$ cat src/rtl/reg_pkg.sv
// Shared types and next-value function for the register bank.
// reg_next works on a RegMaxWidth-bit word; callers zero-extend operands and truncate the
// result back to WIDTH, which keeps INC/DEC modulo 2^WIDTH for any WIDTH <= RegMaxWidth.
package reg_pkg;

  typedef enum logic [2:0] {
    REG_OP_NONE  = 3'd0,
    REG_OP_LOAD  = 3'd1,
    REG_OP_INC   = 3'd2,
    REG_OP_DEC   = 3'd3,
    REG_OP_CLEAR = 3'd4
  } reg_op_t;

  localparam int unsigned RegMaxWidth = 64;

  typedef logic [RegMaxWidth-1:0] reg_word_t;

  function automatic reg_word_t reg_next(reg_op_t op, reg_word_t cur, reg_word_t bus_in);
    reg_word_t res;
    case (op)
      REG_OP_LOAD:  res = bus_in;
      REG_OP_INC:   res = cur + reg_word_t'(1);
      REG_OP_DEC:   res = cur - reg_word_t'(1);
      REG_OP_CLEAR: res = '0;
      default:      res = cur;
    endcase
    return res;
  endfunction

endpackage

$ cat src/rtl/register_bank_ctx_if.sv
// Decoder/ALU-side port bundle of the register bank with its context-stack status.
// master drives op/address/save/restore, slave is the bank.
interface register_bank_ctx_if #(
  parameter int unsigned WIDTH     = 8,
  parameter int unsigned NREGS     = 4,
  parameter int unsigned CTX_DEPTH = 2
);
  localparam int unsigned AW = (NREGS > 1) ? $clog2(NREGS) : 1;
  localparam int unsigned LW = $clog2(CTX_DEPTH + 1);

  logic [AW-1:0]     addr_w;
  reg_pkg::reg_op_t  op;
  logic [WIDTH-1:0]  bus_in;
  logic [AW-1:0]     addr_a;
  logic [WIDTH-1:0]  rd_a;
  logic [AW-1:0]     addr_b;
  logic [WIDTH-1:0]  rd_b;
  logic              save;
  logic              restore;
  logic [LW-1:0]     ctx_level;
  logic              ctx_full;
  logic              ctx_empty;
  logic              ctx_err;

  modport master (
    output addr_w, op, bus_in, addr_a, addr_b, save, restore,
    input  rd_a, rd_b, ctx_level, ctx_full, ctx_empty, ctx_err
  );

  modport slave (
    input  addr_w, op, bus_in, addr_a, addr_b, save, restore,
    output rd_a, rd_b, ctx_level, ctx_full, ctx_empty, ctx_err
  );

endinterface

$ cat src/rtl/reg_ctx_stack.sv
// Context stack: CTX_DEPTH snapshots of the whole bank, occupancy counter, full/empty and a
// registered one-cycle error pulse for illegal save/restore requests.
module reg_ctx_stack #(
  parameter int unsigned WIDTH     = 8,
  parameter int unsigned NREGS     = 4,
  parameter int unsigned CTX_DEPTH = 2
) (
  input  logic                          clk_i,
  input  logic                          rst_ni,
  input  logic                          save_i,
  input  logic                          restore_i,
  input  logic [NREGS*WIDTH-1:0]        snap_i,
  output logic [NREGS*WIDTH-1:0]        snap_o,
  output logic                          pop_ok_o,
  output logic [$clog2(CTX_DEPTH+1)-1:0] level_o,
  output logic                          full_o,
  output logic                          empty_o,
  output logic                          err_o
);
  localparam int unsigned SnapW = NREGS * WIDTH;
  localparam int unsigned LW    = $clog2(CTX_DEPTH + 1);

  logic [SnapW-1:0] slot_q [CTX_DEPTH];
  logic [LW-1:0]    level_q, level_d;
  logic             err_q, err_d;
  logic             full, empty, push_ok, pop_ok;

  // Legality of the request and next occupancy; illegal requests leave the stack untouched.
  always_comb begin
    full    = (level_q == LW'(CTX_DEPTH));
    empty   = (level_q == '0);
    push_ok = save_i & ~restore_i & ~full;
    pop_ok  = restore_i & ~save_i & ~empty;
    err_d   = (save_i & restore_i) | (save_i & full) | (restore_i & empty);
    level_d = level_q;
    if (push_ok) begin
      level_d = level_q + LW'(1);
    end else if (pop_ok) begin
      level_d = level_q - LW'(1);
    end
  end

  // Occupancy and error pulse; reset discards every stacked context.
  always_ff @(posedge clk_i or negedge rst_ni) begin
    if (!rst_ni) begin
      level_q <= '0;
      err_q   <= 1'b0;
    end else begin
      level_q <= level_d;
      err_q   <= err_d;
    end
  end

  // Slot storage needs no reset: a slot is only read after it has been pushed.
  always_ff @(posedge clk_i) begin
    for (int unsigned i = 0; i < CTX_DEPTH; i++) begin
      if (push_ok && level_q == LW'(i)) begin
        slot_q[i] <= snap_i;
      end
    end
  end

  // Top-of-stack read (slot level-1) for the bank's restore mux.
  always_comb begin
    snap_o = '0;
    for (int unsigned i = 0; i < CTX_DEPTH; i++) begin
      if (level_q == LW'(i + 1)) begin
        snap_o = slot_q[i];
      end
    end
  end

  assign pop_ok_o = pop_ok;
  assign level_o  = level_q;
  assign full_o   = full;
  assign empty_o  = empty;
  assign err_o    = err_q;

endmodule

$ cat src/rtl/register_bank_ctx.sv
// Register bank: NREGS x WIDTH live registers, one op/write port, two combinational read ports
// and a CTX_DEPTH-deep snapshot stack. A legal restore overrides any same-cycle op.
// Optional feature: define REG_BANK_BYPASS_EN for write-through forwarding on the read ports.
module register_bank_ctx
  import reg_pkg::*;
#(
  parameter int unsigned WIDTH     = 8,
  parameter int unsigned NREGS     = 4,
  parameter int unsigned CTX_DEPTH = 2
) (
  input logic                clk,
  input logic                rst_n,
  register_bank_ctx_if.slave bus
);
  localparam int unsigned AW    = (NREGS > 1) ? $clog2(NREGS) : 1;
  localparam int unsigned SnapW = NREGS * WIDTH;

  logic [WIDTH-1:0] regs_q [NREGS];
  logic [WIDTH-1:0] regs_d [NREGS];
  logic [SnapW-1:0] snap, snap_rd;
  logic [WIDTH-1:0] cur_w, wr_val;
  logic             pop_ok;
`ifdef REG_BANK_BYPASS_EN
  logic             wr_hit;
`endif

  // Flatten the bank for the stack and compute the op result for the addressed register.
  always_comb begin
    snap  = '0;
    cur_w = '0;
`ifdef REG_BANK_BYPASS_EN
    wr_hit = 1'b0;
`endif
    for (int unsigned i = 0; i < NREGS; i++) begin
      snap[i*WIDTH +: WIDTH] = regs_q[i];
      if (bus.addr_w == AW'(i)) begin
        cur_w = regs_q[i];
`ifdef REG_BANK_BYPASS_EN
        wr_hit = 1'b1;
`endif
      end
    end
    wr_val = WIDTH'(reg_next(bus.op, reg_word_t'(cur_w), reg_word_t'(bus.bus_in)));
  end

  // Next bank state: restore data wins, otherwise apply the op to an in-range addr_w.
  always_comb begin
    for (int unsigned i = 0; i < NREGS; i++) begin
      regs_d[i] = regs_q[i];
      if (pop_ok) begin
        regs_d[i] = snap_rd[i*WIDTH +: WIDTH];
      end else if (bus.op != REG_OP_NONE && bus.addr_w == AW'(i)) begin
        regs_d[i] = wr_val;
      end
    end
  end

  // Live registers.
  always_ff @(posedge clk or negedge rst_n) begin
    if (!rst_n) begin
      for (int unsigned i = 0; i < NREGS; i++) begin
        regs_q[i] <= '0;
      end
    end else begin
      regs_q <= regs_d;
    end
  end

  // Read ports; out-of-range addresses read as zero.
  always_comb begin
    bus.rd_a = '0;
    bus.rd_b = '0;
    for (int unsigned i = 0; i < NREGS; i++) begin
      if (bus.addr_a == AW'(i)) bus.rd_a = regs_q[i];
      if (bus.addr_b == AW'(i)) bus.rd_b = regs_q[i];
    end
`ifdef REG_BANK_BYPASS_EN
    if (bus.op != REG_OP_NONE && !bus.restore && wr_hit) begin
      if (bus.addr_a == bus.addr_w) bus.rd_a = wr_val;
      if (bus.addr_b == bus.addr_w) bus.rd_b = wr_val;
    end
`endif
  end

  reg_ctx_stack #(
    .WIDTH     (WIDTH),
    .NREGS     (NREGS),
    .CTX_DEPTH (CTX_DEPTH)
  ) u_stack (
    .clk_i     (clk),
    .rst_ni    (rst_n),
    .save_i    (bus.save),
    .restore_i (bus.restore),
    .snap_i    (snap),
    .snap_o    (snap_rd),
    .pop_ok_o  (pop_ok),
    .level_o   (bus.ctx_level),
    .full_o    (bus.ctx_full),
    .empty_o   (bus.ctx_empty),
    .err_o     (bus.ctx_err)
  );

endmodule
$ cat src/flat_wrapper.sv
// flat-port wrapper written by rule: the top's interface ports become plain ports
module register_bank_ctx_flat import reg_pkg::*;
#(
  parameter int unsigned WIDTH     = 8,
  parameter int unsigned NREGS     = 4,
  parameter int unsigned CTX_DEPTH = 2
)
  (clk, rst_n, bus_addr_w, bus_op, bus_bus_in, bus_addr_a, bus_addr_b, bus_save, bus_restore, bus_rd_a, bus_rd_b, bus_ctx_level, bus_ctx_full, bus_ctx_empty, bus_ctx_err);
  register_bank_ctx_if #(.WIDTH(WIDTH), .NREGS(NREGS), .CTX_DEPTH(CTX_DEPTH)) bus_i ();
  input logic clk;
  input logic rst_n;
  input wire logic [$bits(bus_i.addr_w)-1:0] bus_addr_w;
  input wire logic [$bits(bus_i.op)-1:0] bus_op;
  input wire logic [$bits(bus_i.bus_in)-1:0] bus_bus_in;
  input wire logic [$bits(bus_i.addr_a)-1:0] bus_addr_a;
  input wire logic [$bits(bus_i.addr_b)-1:0] bus_addr_b;
  input wire logic [$bits(bus_i.save)-1:0] bus_save;
  input wire logic [$bits(bus_i.restore)-1:0] bus_restore;
  output wire logic [$bits(bus_i.rd_a)-1:0] bus_rd_a;
  output wire logic [$bits(bus_i.rd_b)-1:0] bus_rd_b;
  output wire logic [$bits(bus_i.ctx_level)-1:0] bus_ctx_level;
  output wire logic [$bits(bus_i.ctx_full)-1:0] bus_ctx_full;
  output wire logic [$bits(bus_i.ctx_empty)-1:0] bus_ctx_empty;
  output wire logic [$bits(bus_i.ctx_err)-1:0] bus_ctx_err;
  assign bus_i.addr_w = bus_addr_w;
  assign bus_i.op = bus_op;
  assign bus_i.bus_in = bus_bus_in;
  assign bus_i.addr_a = bus_addr_a;
  assign bus_i.addr_b = bus_addr_b;
  assign bus_i.save = bus_save;
  assign bus_i.restore = bus_restore;
  assign bus_rd_a = bus_i.rd_a;
  assign bus_rd_b = bus_i.rd_b;
  assign bus_ctx_level = bus_i.ctx_level;
  assign bus_ctx_full = bus_i.ctx_full;
  assign bus_ctx_empty = bus_i.ctx_empty;
  assign bus_ctx_err = bus_i.ctx_err;
  register_bank_ctx #(.WIDTH(WIDTH), .NREGS(NREGS), .CTX_DEPTH(CTX_DEPTH)) u_core (.clk(clk), .rst_n(rst_n), .bus(bus_i));
endmodule
$ cat config.mk
export PLATFORM = ihp-sg13g2
export DESIGN_NAME = register_bank_ctx_flat
export DESIGN_NICKNAME = d
export VERILOG_FILES = /design/src/rtl/reg_pkg.sv /design/src/rtl/register_bank_ctx_if.sv /design/src/rtl/reg_ctx_stack.sv /design/src/rtl/register_bank_ctx.sv /design/src/flat_wrapper.sv
export SDC_FILE = /design/constraint.sdc
export NUM_CORES = 1
export LEC_CHECK = 0
export ABC_CLOCK_PERIOD_IN_PS = 4400
export BUFFER_PORTS_ARGS = -buffer_cell sg13g2_buf_2
export CORE_MARGIN = 30
export CORE_UTILIZATION = 60
export DETAILED_ROUTE_END_ITERATION = 6
export GPL_TIMING_DRIVEN = 0
export PLACE_DENSITY = 0.91
export SYNTH_ARGS = -nofsm -noshare
export SYNTH_HDL_FRONTEND = slang
export SYNTH_SLANG_ARGS = --single-unit
$ cat constraint.sdc
create_clock -name clk -period 4.4 [get_ports clk]
set_clock_uncertainty 0.05 [all_clocks]
set_input_delay 0.66 -clock clk [delete_from_list [all_inputs] [get_ports clk]]
set_output_delay 0.66 -clock clk [all_outputs]
set_load 0.1 [all_outputs]
# ---- Yosys cells after proc, flatten, opt, wreduce, memory -nomap -nowiden
# Memory sizes are Yosys's and may differ from the RTL's.
# Cells that the tools add are included.
dict set report totals {
  register_bits 35
  ramBits 64
  inputBits 21
  output_inout_bits 21
  elab_cells 88
  mem_count 1
}
dict set report classes {
  add_sub_neg 4
  n_eq_ne 15
  mux 32
  bitwise_logic 13
  reduce_logical 17
}
# name words width rd rd_ports_with_merged_regs write_ports line_no
set mem_list {}
lappend mem_list {u_core.u_stack.slot_q 2 32 2 0 1 reg_ctx_stack.sv:23} ;# logic [SnapW-1:0] slot_q [CTX_DEPTH];
# operator count
set ops {}
lappend ops {{8-bit 2-to-1 mux} 20}
lappend ops {{32-bit 2-to-1 mux} 3}
lappend ops {{8-bit case mux with 4 select lines} 1}
lappend ops {{32-bit OR reduction} 1}
lappend ops {{2-bit equality test, second input constant} 7}
lappend ops {{2-bit nonzero test} 5}
lappend ops {{8-bit by 1-bit adder with 8-bit output, second input constant} 1}
lappend ops {{2-bit by 1-bit equality test with 1-bit output, second input constant} 4}
lappend ops {{2-bit logical NOT} 4}
lappend ops {{8-bit by 1-bit subtractor with 8-bit output, second input constant} 1}
lappend ops {{1-bit AND} 7}
lappend ops {{3-bit by 2-bit equality test with 1-bit output, second input constant} 2}
lappend ops {{1-bit logical AND} 6}
lappend ops {{1-bit 2-to-1 mux} 6}
lappend ops {{2-bit 2-to-1 mux} 2}
lappend ops {{1-bit NOT} 4}
lappend ops {{3-bit by 1-bit equality test with 1-bit output, second input constant} 1}
lappend ops {{3-bit equality test, second input constant} 1}
lappend ops {{3-bit nonzero test} 1}
lappend ops {{2-bit by 1-bit adder with 2-bit output, second input constant} 1}
lappend ops {{1-bit bitwise OR} 2}
lappend ops {{2-bit by 1-bit subtractor with 2-bit output, second input constant} 1}

# ---- Longest topological paths before layout
# Gate-level depths: netlist of the first run.
dict set report logic_depth {
  ltp_word 9
  ltp_mapped 9
  depth_no_buf 6
}

# ---- Hierarchy
# A second synthesis of the first run with hierarchy kept.
dict set report unflattened {
  hier_cells 517
  area_unflattened_um2 10149.9
}
# mod instances cells_per_inst area_per_inst_um2 seq_area_each_um2
set modules_own_cells {}
lappend modules_own_cells {reg_ctx_stack 1 230 5471.0 3282.2}
lappend modules_own_cells {register_bank_ctx 1 287 4678.9 1567.6}

# ---- Worst setup path before layout of the first run
# No wires, ideal clock.
dict set report synth_timing {
  path_kind {reg2out}
  from {register u_core.u_stack.level_q[1], in the netlist u_core.u_stack.level_o[1]}
  to {output bus_ctx_full}
  arrival_time_ps 1481
  required_ps 3690
  setup_slack_ps 2209
  path_stages_with_launch 6
  n_path_buf 4
  cell_sequence {dfrbpq_1 > buf_2 > nor2b_1 > buf_1 > buf_1 > buf_1}
}
dict set report synth_via {
  elab_chain_cells 1
}
# element line_no
set synth_lines {}
lappend synth_lines {{start, declared} reg_ctx_stack.sv:24} ;# logic [LW-1:0] level_q, level_d;
lappend synth_lines {{start signal, assigned} reg_ctx_stack.sv:49} ;# level_q <= level_d;
lappend synth_lines {{2-bit equality test} reg_ctx_stack.sv:30} ;# full = (level_q == LW'(CTX_DEPTH));
lappend synth_lines {{end, declared} flat_wrapper.sv:22} ;# output wire logic [$bits(bus_i.ctx_full)-1:0] bus_ctx_full;
# No other way between the ends.

# ---- Final worst setup path of the first run
# Ends and elaborated chain as after synthesis.

==> summary.txt, run 1 <==
Status -> finished, violations left
Failing checks -> fanout limit
Hold Crit Start -> u_core.u_stack.slot_q[0][9]
WS Path Type -> register to output port
Post-synthesis cell area -> 10460 um2
Reg area -> 4850 um2
Worst r2r src -> u_core.u_stack.level_o[1]
Tap Count -> 0
Data required, critical path -> 3.69 ns
Clk slew on worst S/H paths -> 0.04 ns
Vias in the first global route -> 4970
Min Tclk post-route -> 2.728 ns
Max Slew Vio Count -> 0
Crit path largest cell delay -> 0.27 ns
Type of the tightest min-delay check -> register to register
Worst EP arrival -> 2.02 ns
PortBufs -> 34
Post-route ant nets -> 0
Fillcell total -> 713
CP most frequent cell -> buf_1
Hold buffers post-CTS -> 0
Final Cycle Share -> 62.01%
Final setup vio count -> 0
Sequential area share after synthesis -> 46.37%
Largest net degree at the start of global routing -> 17
Relative slew margins -> 80.57%
Synth Register Bits -> 99
Routability Congestion -> 0.5211
Number of CTS-inserted buffers -> 17
Gates resized, CTS repair -> 0
Top FF cell, synth -> dfrbpq_1
Yosys warns -> 1
Yosys top cell area share -> 46.37%
Mapped Cells -> 543
Max VDD drop -> 2.559 mV
Share of cells above drive strength 1 -> 9.972%
Die X -> 192.0 um
Hold slack -> 0.2683 ns
Initial Util -> 61.88%
CTS tree -> built
Max-fanout violation count -> 1
Layout area overhead -> 14.66%
Crit-path cells -> buf_2, buf_1, nor2b_1, buf_1, buf_1, buf_1, buf_1, buf_1, buf_2
P_leak -> 393.9 nW
Clock insertion delay at the later pin of the skew report -> 0.34 ns
Io pins -> 42
Tot GR Track Use -> 8.971%
RSZ-0062 raised after global routing -> false
Drt initial violations -> 487
Die height -> 192.0 um
Commonest cells post-synth -> dfrbpq_1 (99), mux2_1 (70), a22oi_1 (49)
Critical Path Fanout Max -> 8
Max Cap Viol -> 0
CP endpoint kind -> output port
CP startpoint -> u_core.u_stack.level_o[1]
Post-CTS setup buffers -> 0
Initial antenna violation count -> 0
Startpoint types -> register
Slowest CP cell -> buf_2
Via count -> 5284
Final WL -> 24.87 mm
Core box area -> 16900 um2
Diode count -> 0
Clock sink count -> 99
# DRC -> 0
Max Clk Rate -> 366.5 MHz
FP Rows -> 34
Synth area leader -> dfrbpq_1
First-pass GRT wire length -> 37.07 mm
Die area -> 36880 um2
Synth unique cells -> 32
Cell with the most instances after synthesis -> dfrbpq_1
H-tree Lvls -> 4
Area of the multi-input gates -> 4859 um2
Total Neg Setup Slack -> 0 ns
HPWL Detailed -> 19.14 mm
Gr ovfl total -> 0
Layout net count -> 722
Number of vias per cell -> 7.421
Routed WL per cell -> 34.93 um
PwrDens -> 309.5 nW/um2
Most area-consuming cells after synthesis -> dfrbpq_1 (46%), mux2_1 (12%), mux4_1 (9.1%)
Least-Margin Pin Slew -> 0.4871 ns
CTS Buffer Depth -> 2
Final hold vios -> 0
Root Buffer -> buf_4
Syn_area_per_cell -> 19.26 um2
Pre-antenna DRT Iters -> 5
Final core utilization -> 70.95%
[worst paths after layout]
check,to,slack (ns),cells past startpoint
worst max-delay path,bus_ctx_full,1.67,9
worst min-delay path,u_core.u_stack.slot_q[0][9],0.27,1
max in group asynchronous,u_core.regs_q[0],3.09,4
worst min register to register,u_core.u_stack.slot_q[0][9],0.27,1
worst max register to register,u_core.regs_q[27],2.41,10
min in group asynchronous,u_core.u_stack.level_o[1],0.62,2
[per-stage QoR]
step / std cells / worst slack [ns] / power [mW] / instance area [um2]
finish: 712 / 1.672 / 3.711 / 11990
global route: 712 / 1.504 / 3.835 / 11990
CTS: 712 / 1.635 / 3.693 / 11990
detailed placement: 682 / 1.724 / 3.179 / 11530
global placement: 640 / 2.103 / 3.073 / 11230
floorplan: 606 / 2.209 / 2.825 / 10920
[report_power, final]
group | internal, mW | switching [mW]
logic | 0.505 | 0.751
clock network | 0.284 | 0.231
registers | 1.75 | 0.193
total | 2.54 | 1.18
[layout by cell type (no fill, tap or decap), types with 2 or more instances in the layout]
cell type  count
mux2_1        70
a22oi_1       49
nand3_1       18
tiehi         64
and2_1         5
mux4_1        25
nor2b_1        9
or2_1          7
nor2_1        23
nand2_1       31
xnor2_1        2
dfrbpq_1      99
buf_8         20
nand2b_1       8
buf_2         44
nand3b_1       2
inv_1         29
a21o_1        10
buf_16         4
a21oi_1       31
a221oi_1       8
o21ai_1       37
buf_1         82
nand4_1        6
or3_1          4
nor3_1        18
[worst max-delay path: cells and delay by family (launching register included)]
family | cells | cell delay [ns]
and+or+nand+nor | 1 | 0.13
DFF | 1 | 0.19
buffers and inverters | 8 | 1.35
[per-layer routing]
layer / routed length, um / GRT usage [%]
Metal2: 11270 / 22.32
Metal3: 10710 / 13.73
Metal4: 2860 / 0.8588
Metal5: 28 / 0
[kinds of logic after synthesis]
family                 count (synthesis)  share of synthesized area (%)
other                                  1                        0.06940
flip-flops                            99                          46.37
XOR/XNOR                               2                         0.2776
AO/OA/AOI/OAI                        135                          13.31
AND/OR/NAND/NOR                      137                          11.61
multiplexers                          95                          21.25
buffers and inverters                 74                          7.113
[state kept, by name, indices dropped and copies added, names as in the netlist]
signal,flops
u_core.u_stack.err_o,1
u_core.regs_q,32
u_core.u_stack.level_o,2
u_core.u_stack.slot_q,64
[area by class of cell]
type	instances	area share (%)
Buffer	58	5.477
Clock buffer	17	3.268
Clock inverter	13	0.5900
Inverter	16	0.7262
Multi-Input combinational cell	369	40.51
Sequential cell	99	40.44
Tie cell	64	3.873
Timing Repair Buffer	76	5.113
Power figures use the tool's default switching activity.
==> run 2, diff against run 1 <==
- ABC_CLOCK_PERIOD_IN_PS: 4400 -> 2200
- CORE_UTILIZATION: 60 -> 55
- PLACE_DENSITY: 0.91 -> 0.89
- clock period: 4.4 -> 2.2 ns (I/O delays scaled with it)
==> summary.txt, run 2 (synthesis gave the netlist of run 1 again) <==
Status -> finished, violations left
Failing checks -> fanout limit
Clock insertion delay at the later pin of the skew report -> 0.34 ns
Via count -> 5205
Routability Congestion -> 0.5273
Min Tclk post-route -> 2.049 ns
Clock share of power -> 13.9%
# DRC -> 0
CTS Buffer Depth -> 2
Pre-antenna DRT Iters -> 5
Biggest register -> u_core.u_stack.slot_q
CP endpoint kind -> output port
Initial antenna violation count -> 0
Final setup vio count -> 0
Most common cell after layout, fill and taps aside -> dfrbpq_1
Final core utilization -> 64.35%
HPWL Detailed -> 18.55 mm
Sw Pwr -> 2.325 mW
Initial Util -> 55.99%
FP Rows -> 36
Vias in the first global route -> 4957
Tap Count -> 0
Share of cells above drive strength 1 -> 10.53%
Switch share -> 31.39%
FF-to-FF End -> u_core.regs_q[19]
Max-fanout violation count -> 1
Hold buffers post-CTS -> 0
R2R cell count -> 10
Worst EP arrival -> 1.67 ns
Layout area overhead -> 14.92%
Root Buffer -> buf_4
Final Cycle Share -> 93.13%
Sequential share of power -> 52.4%
Drt initial violations -> 487
Comb power frac -> 33.7%
RSZ-0062 raised after global routing -> false
Post-route ant nets -> 0
Crit path capture -> bus_ctx_full
Routed WL per cell -> 34.11 um
Tot GR Track Use -> 8.295%
Largest net degree at the start of global routing -> 17
Clock sink count -> 99
Max Cap Viol -> 0
Largest register FFs -> 64
Startpoint types -> register
WS Path Type -> register to output port
Type of the tightest min-delay check -> input pin to register
Relative slew margins -> 79.62%
Gr ovfl total -> 0
Critical Path Fanout Max -> 8
H-tree Lvls -> 4
Fillcell total -> 874
P_leak -> 498.7 nW
Final hold vios -> 0
Number of vias per cell -> 7.310
Number of CTS-inserted buffers -> 17
Worst r2r src -> u_core.u_stack.level_o[1]
Diode count -> 0
Clk slew on worst S/H paths -> 0.04 ns
Max Clk Rate -> 488.1 MHz
PwrDens -> 616.0 nW/um2
Die height -> 197.9 um
Total Neg Setup Slack -> 0 ns
Setup slack, reg-to-reg -> 0.23 ns
First-pass GRT wire length -> 36.81 mm
CTS tree -> built
Die area -> 39170 um2
Core box area -> 18680 um2
Io pins -> 42
Most frequent cells in the layout -> dfrbpq_1 (99), buf_1 (78), mux2_1 (70)
Die X -> 197.9 um
Int Power -> 5.080 mW
Least-Margin Pin Slew -> 0.5110 ns
Final WL -> 24.29 mm
Max VDD drop -> 10.38 mV
Layout net count -> 722
PortBufs -> 34
Max Slew Vio Count -> 0
CP startpoint -> u_core.u_stack.level_o[1]
Data required, critical path -> 1.82 ns
## run 2: cell count changes in the layout (fill, tap and decap cells not counted)
cell | previous run | this run
buf_8 | 20 | 21
buf_1 | 82 | 78
buf_2 | 44 | 46
buf_4 | 1 | 2
## run 2: how the worst min path moves through the flow
stage,start,to,slack (ns),depth (start not counted)
floorplan,u_core.u_stack.slot_q[0][8],u_core.u_stack.slot_q[0][8],0.21,2
global placement,u_core.u_stack.slot_q[0][40],u_core.u_stack.slot_q[0][40],0.22,2
detailed placement,u_core.u_stack.slot_q[0][8],u_core.u_stack.slot_q[0][8],0.24,2
CTS,bus_save,u_core.u_stack.err_o,0.11,3
global route,bus_save,u_core.u_stack.err_o,0.10,3
finish,bus_save,u_core.u_stack.err_o,0.13,3
## run 2: power by group through the flow
| stage | Sequential (mW) | Clock (mW) | Combinational, mW |
|---|---|---|---|
| 3_3_place_gp | 3.84 | 0 | 2.31 |
| 6_report | 3.88 | 1.03 | 2.50 |
| 4_1_cts | 3.88 | 1.03 | 2.47 |
| 5_1_grt | 3.94 | 1.09 | 2.65 |
| 2_1_floorplan | 3.80 | 0 | 1.85 |
| 3_5_place_dp | 3.90 | 0 | 2.44 |
## run 2: worst max-delay path: stages, from the launching register on
cell      delay [ns]
dfrbpq_1        0.18
buf_2           0.08
buf_2           0.11
nor2b_1         0.11
buf_2           0.13
buf_1           0.13
buf_2           0.17
buf_1           0.14
buf_4           0.15
buf_8           0.12
## run 2: timing repair
action | 4_1_cts | 5_1_grt
pin swaps | 0 | 0
gates resized for setup | 4 | 3
endpoints found under the setup margin | 1 | 1
setup buffers | 0 | 0
cloned | 0 | 0
## run 2: routing by layer
| layer | track usage (%) | up-vias | routed length, um |
|---|---|---|---|
| Metal5 | 0 | - | 48 |
| Metal1 | - | 2382 | - |
| Metal2 | 20.90 | 2442 | 11260 |
| Metal4 | 0.2710 | 4 | 2246 |
| Metal3 | 12.90 | 377 | 10730 |
## run 2: final cells by class
class	instances	area (um2)	area share [%]
repair buffers	76	638.7	5.313
flip-flops and latches	99	4850	40.35
inverters	16	87.09	0.7245
clock buffers	17	391.9	3.260
plain buffers	58	658.6	5.479
tie cells	64	464.5	3.864
multi-input cells	369	4859	40.42
clock inverters	13	70.76	0.5887
## run 2: stage by stage
step	hold WS (ns)	worst slack, ns	power [mW]	area, um2	std cells
5_1_grt	0.1039	0.03189	7.680	12020	712
3_5_place_dp	0.2359	-0.07828	6.337	11530	682
6_report	0.1279	0.1512	7.405	12020	712
4_1_cts	0.1113	0.03845	7.377	12010	712
3_3_place_gp	0.2235	0.3712	6.147	11230	640
2_1_floorplan	0.2130	0.05940	5.650	10920	606
==> run 3, diff against run 2 <==
- REMOVE_ABC_BUFFERS: unset -> 1
==> summary.txt, run 3 (synthesis gave the netlist of run 1 again) <==
Data required, critical path -> 2.33 ns
Failing checks -> fanout limit
Die height -> 197.9 um
Post-CTS setup buffers -> 0
CTS Buffer Depth -> 2
Wire length on Metal4 -> 1.435 mm
Wire length on Metal3 -> 9.662 mm
Final core utilization -> 61.96%
FP Rows -> 36
Io pins -> 42
Die X -> 197.9 um
Routed WL per cell -> 32.92 um
Tot GR Track Use -> 7.696%
Final setup vio count -> 0
# DRC -> 0
P_leak -> 514.4 nW
Critical Path Fanout Max -> 8
Max Clk Rate -> 464.5 MHz
Routability Congestion -> 0.5179
Max-fanout violation count -> 1
First-pass GRT wire length -> 34.34 mm
Gates resized, CTS repair -> 0
Final hold vios -> 0
Startpoint types -> input pin
Largest net degree at the start of global routing -> 17
Status -> finished, violations left
Relative slew margins -> 85.82%
Most frequent cells in the layout -> dfrbpq_1 (99), mux2_1 (70), buf_1 (66)
Root Buffer -> buf_4
Layout net count -> 695
Vias in the first global route -> 4767
HPWL Detailed -> 17.22 mm
Die area -> 39170 um2
Max Slew Vio Count -> 0
Hold buffers post-CTS -> 0
Clock sink count -> 99
Max Cap Viol -> 0
Metal2 wire length -> 11.45 mm
Worst EP arrival -> 2.29 ns
Total power -> 7.189 mW
Clk slew on worst S/H paths -> 0.04 ns
Via count -> 4867
Post-route ant nets -> 0
Share of cells above drive strength 1 -> 8.759%
WS Path Type -> input pin to register
RSZ-0062 raised after global routing -> false
PortBufs -> 41
Gr ovfl total -> 0
Diode count -> 0
Final WL -> 22.55 mm
Initial antenna violation count -> 0
Largest register FFs -> 64
Number of CTS-inserted buffers -> 17
Pre-antenna DRT Iters -> 5
CTS tree -> built
Most common cell after layout, fill and taps aside -> dfrbpq_1
Initial Util -> 55.99%
Clock insertion delay at the later pin of the skew report -> 0.34 ns
Final Cycle Share -> 97.86%
Type of the tightest min-delay check -> input pin to register
Min Tclk post-route -> 2.153 ns
Biggest register -> u_core.u_stack.slot_q
H-tree Lvls -> 4
Number of vias per cell -> 7.105
Drt initial violations -> 466
PwrDens -> 621.1 nW/um2
Layout area overhead -> 10.65%
CP endpoint kind -> register
Max VDD drop -> 6.166 mV
Fillcell total -> 902
Tap Count -> 0
Core box area -> 18680 um2
Least-Margin Pin Slew -> 0.3556 ns
[run 3: cell types whose count changed in the layout (fill, tap and decap cells not counted), sizes merged]
cell,change
buf,-27
[run 3: power by group]
group          switching [mW]  internal [mW]
registers               0.437           3.50
clock network           0.463          0.567
logic                    1.35          0.875
[run 3: worst paths after layout]
check	start	to	slack [ns]	cells past startpoint
worst max-delay path	bus_addr_w[0]	u_core.regs_q[6]	0.05	10
worst min-delay path	bus_save	u_core.u_stack.err_o	0.15	3
worst max register to register	u_core.u_stack.level_o[0]	u_core.u_stack.slot_q[0][56]	0.20	9
worst min register to register	u_core.u_stack.slot_q[0][8]	u_core.u_stack.slot_q[0][8]	0.27	2
max in group asynchronous	rst_n	u_core.regs_q[23]	1.43	3
min in group asynchronous	rst_n	u_core.regs_q[7]	0.35	2
[run 3: routing by layer]
metal / up-vias / GRT usage (%) / share of wire (%)
Metal4: 2 / 0.3727 / 6.4
Metal5: - / 0 / 0.018
Metal2: 2274 / 19.60 / 51
Metal1: 2322 / - / -
Metal3: 269 / 11.71 / 43
[run 3: per-stage QoR]
| step | TNS [ns] | setup slack (ns) | hold slack (ns) | area, um2 | std cells |
|---|---|---|---|---|---|
| finish | 0 | 0.04717 | 0.1501 | 11570 | 685 |
| global route | 0 | 0.02460 | 0.1272 | 11570 | 685 |
| CTS | 0 | 0.1602 | 0.1407 | 11570 | 685 |
| detailed placement | -1.538 | -0.2075 | 0.2548 | 11110 | 655 |
| global placement | -44.50 | -1.403 | 0.2217 | 10630 | 589 |
| floorplan | -48.71 | -0.6542 | 0.2130 | 10260 | 548 |
[run 3: final cells by class]
type	instances	area, um2	area share [%]
Multi-Input combinational cell	369	4859	41.98
Tie cell	64	464.5	4.013
Clock buffer	17	391.9	3.386
Inverter	16	87.09	0.7525
Sequential cell	99	4850	41.90
Timing Repair Buffer	107	851.0	7.352
Clock inverter	13	70.76	0.6114
[run 3: worst max-delay path: stages]
cell	delay [ns]
buf_2	0.06
buf_1	0.27
buf_1	0.31
mux4_1	0.29
buf_1	0.15
or3_1	0.18
nor4_2	0.18
nor3_1	0.07
nand3b_1	0.23
a221oi_1	0.22
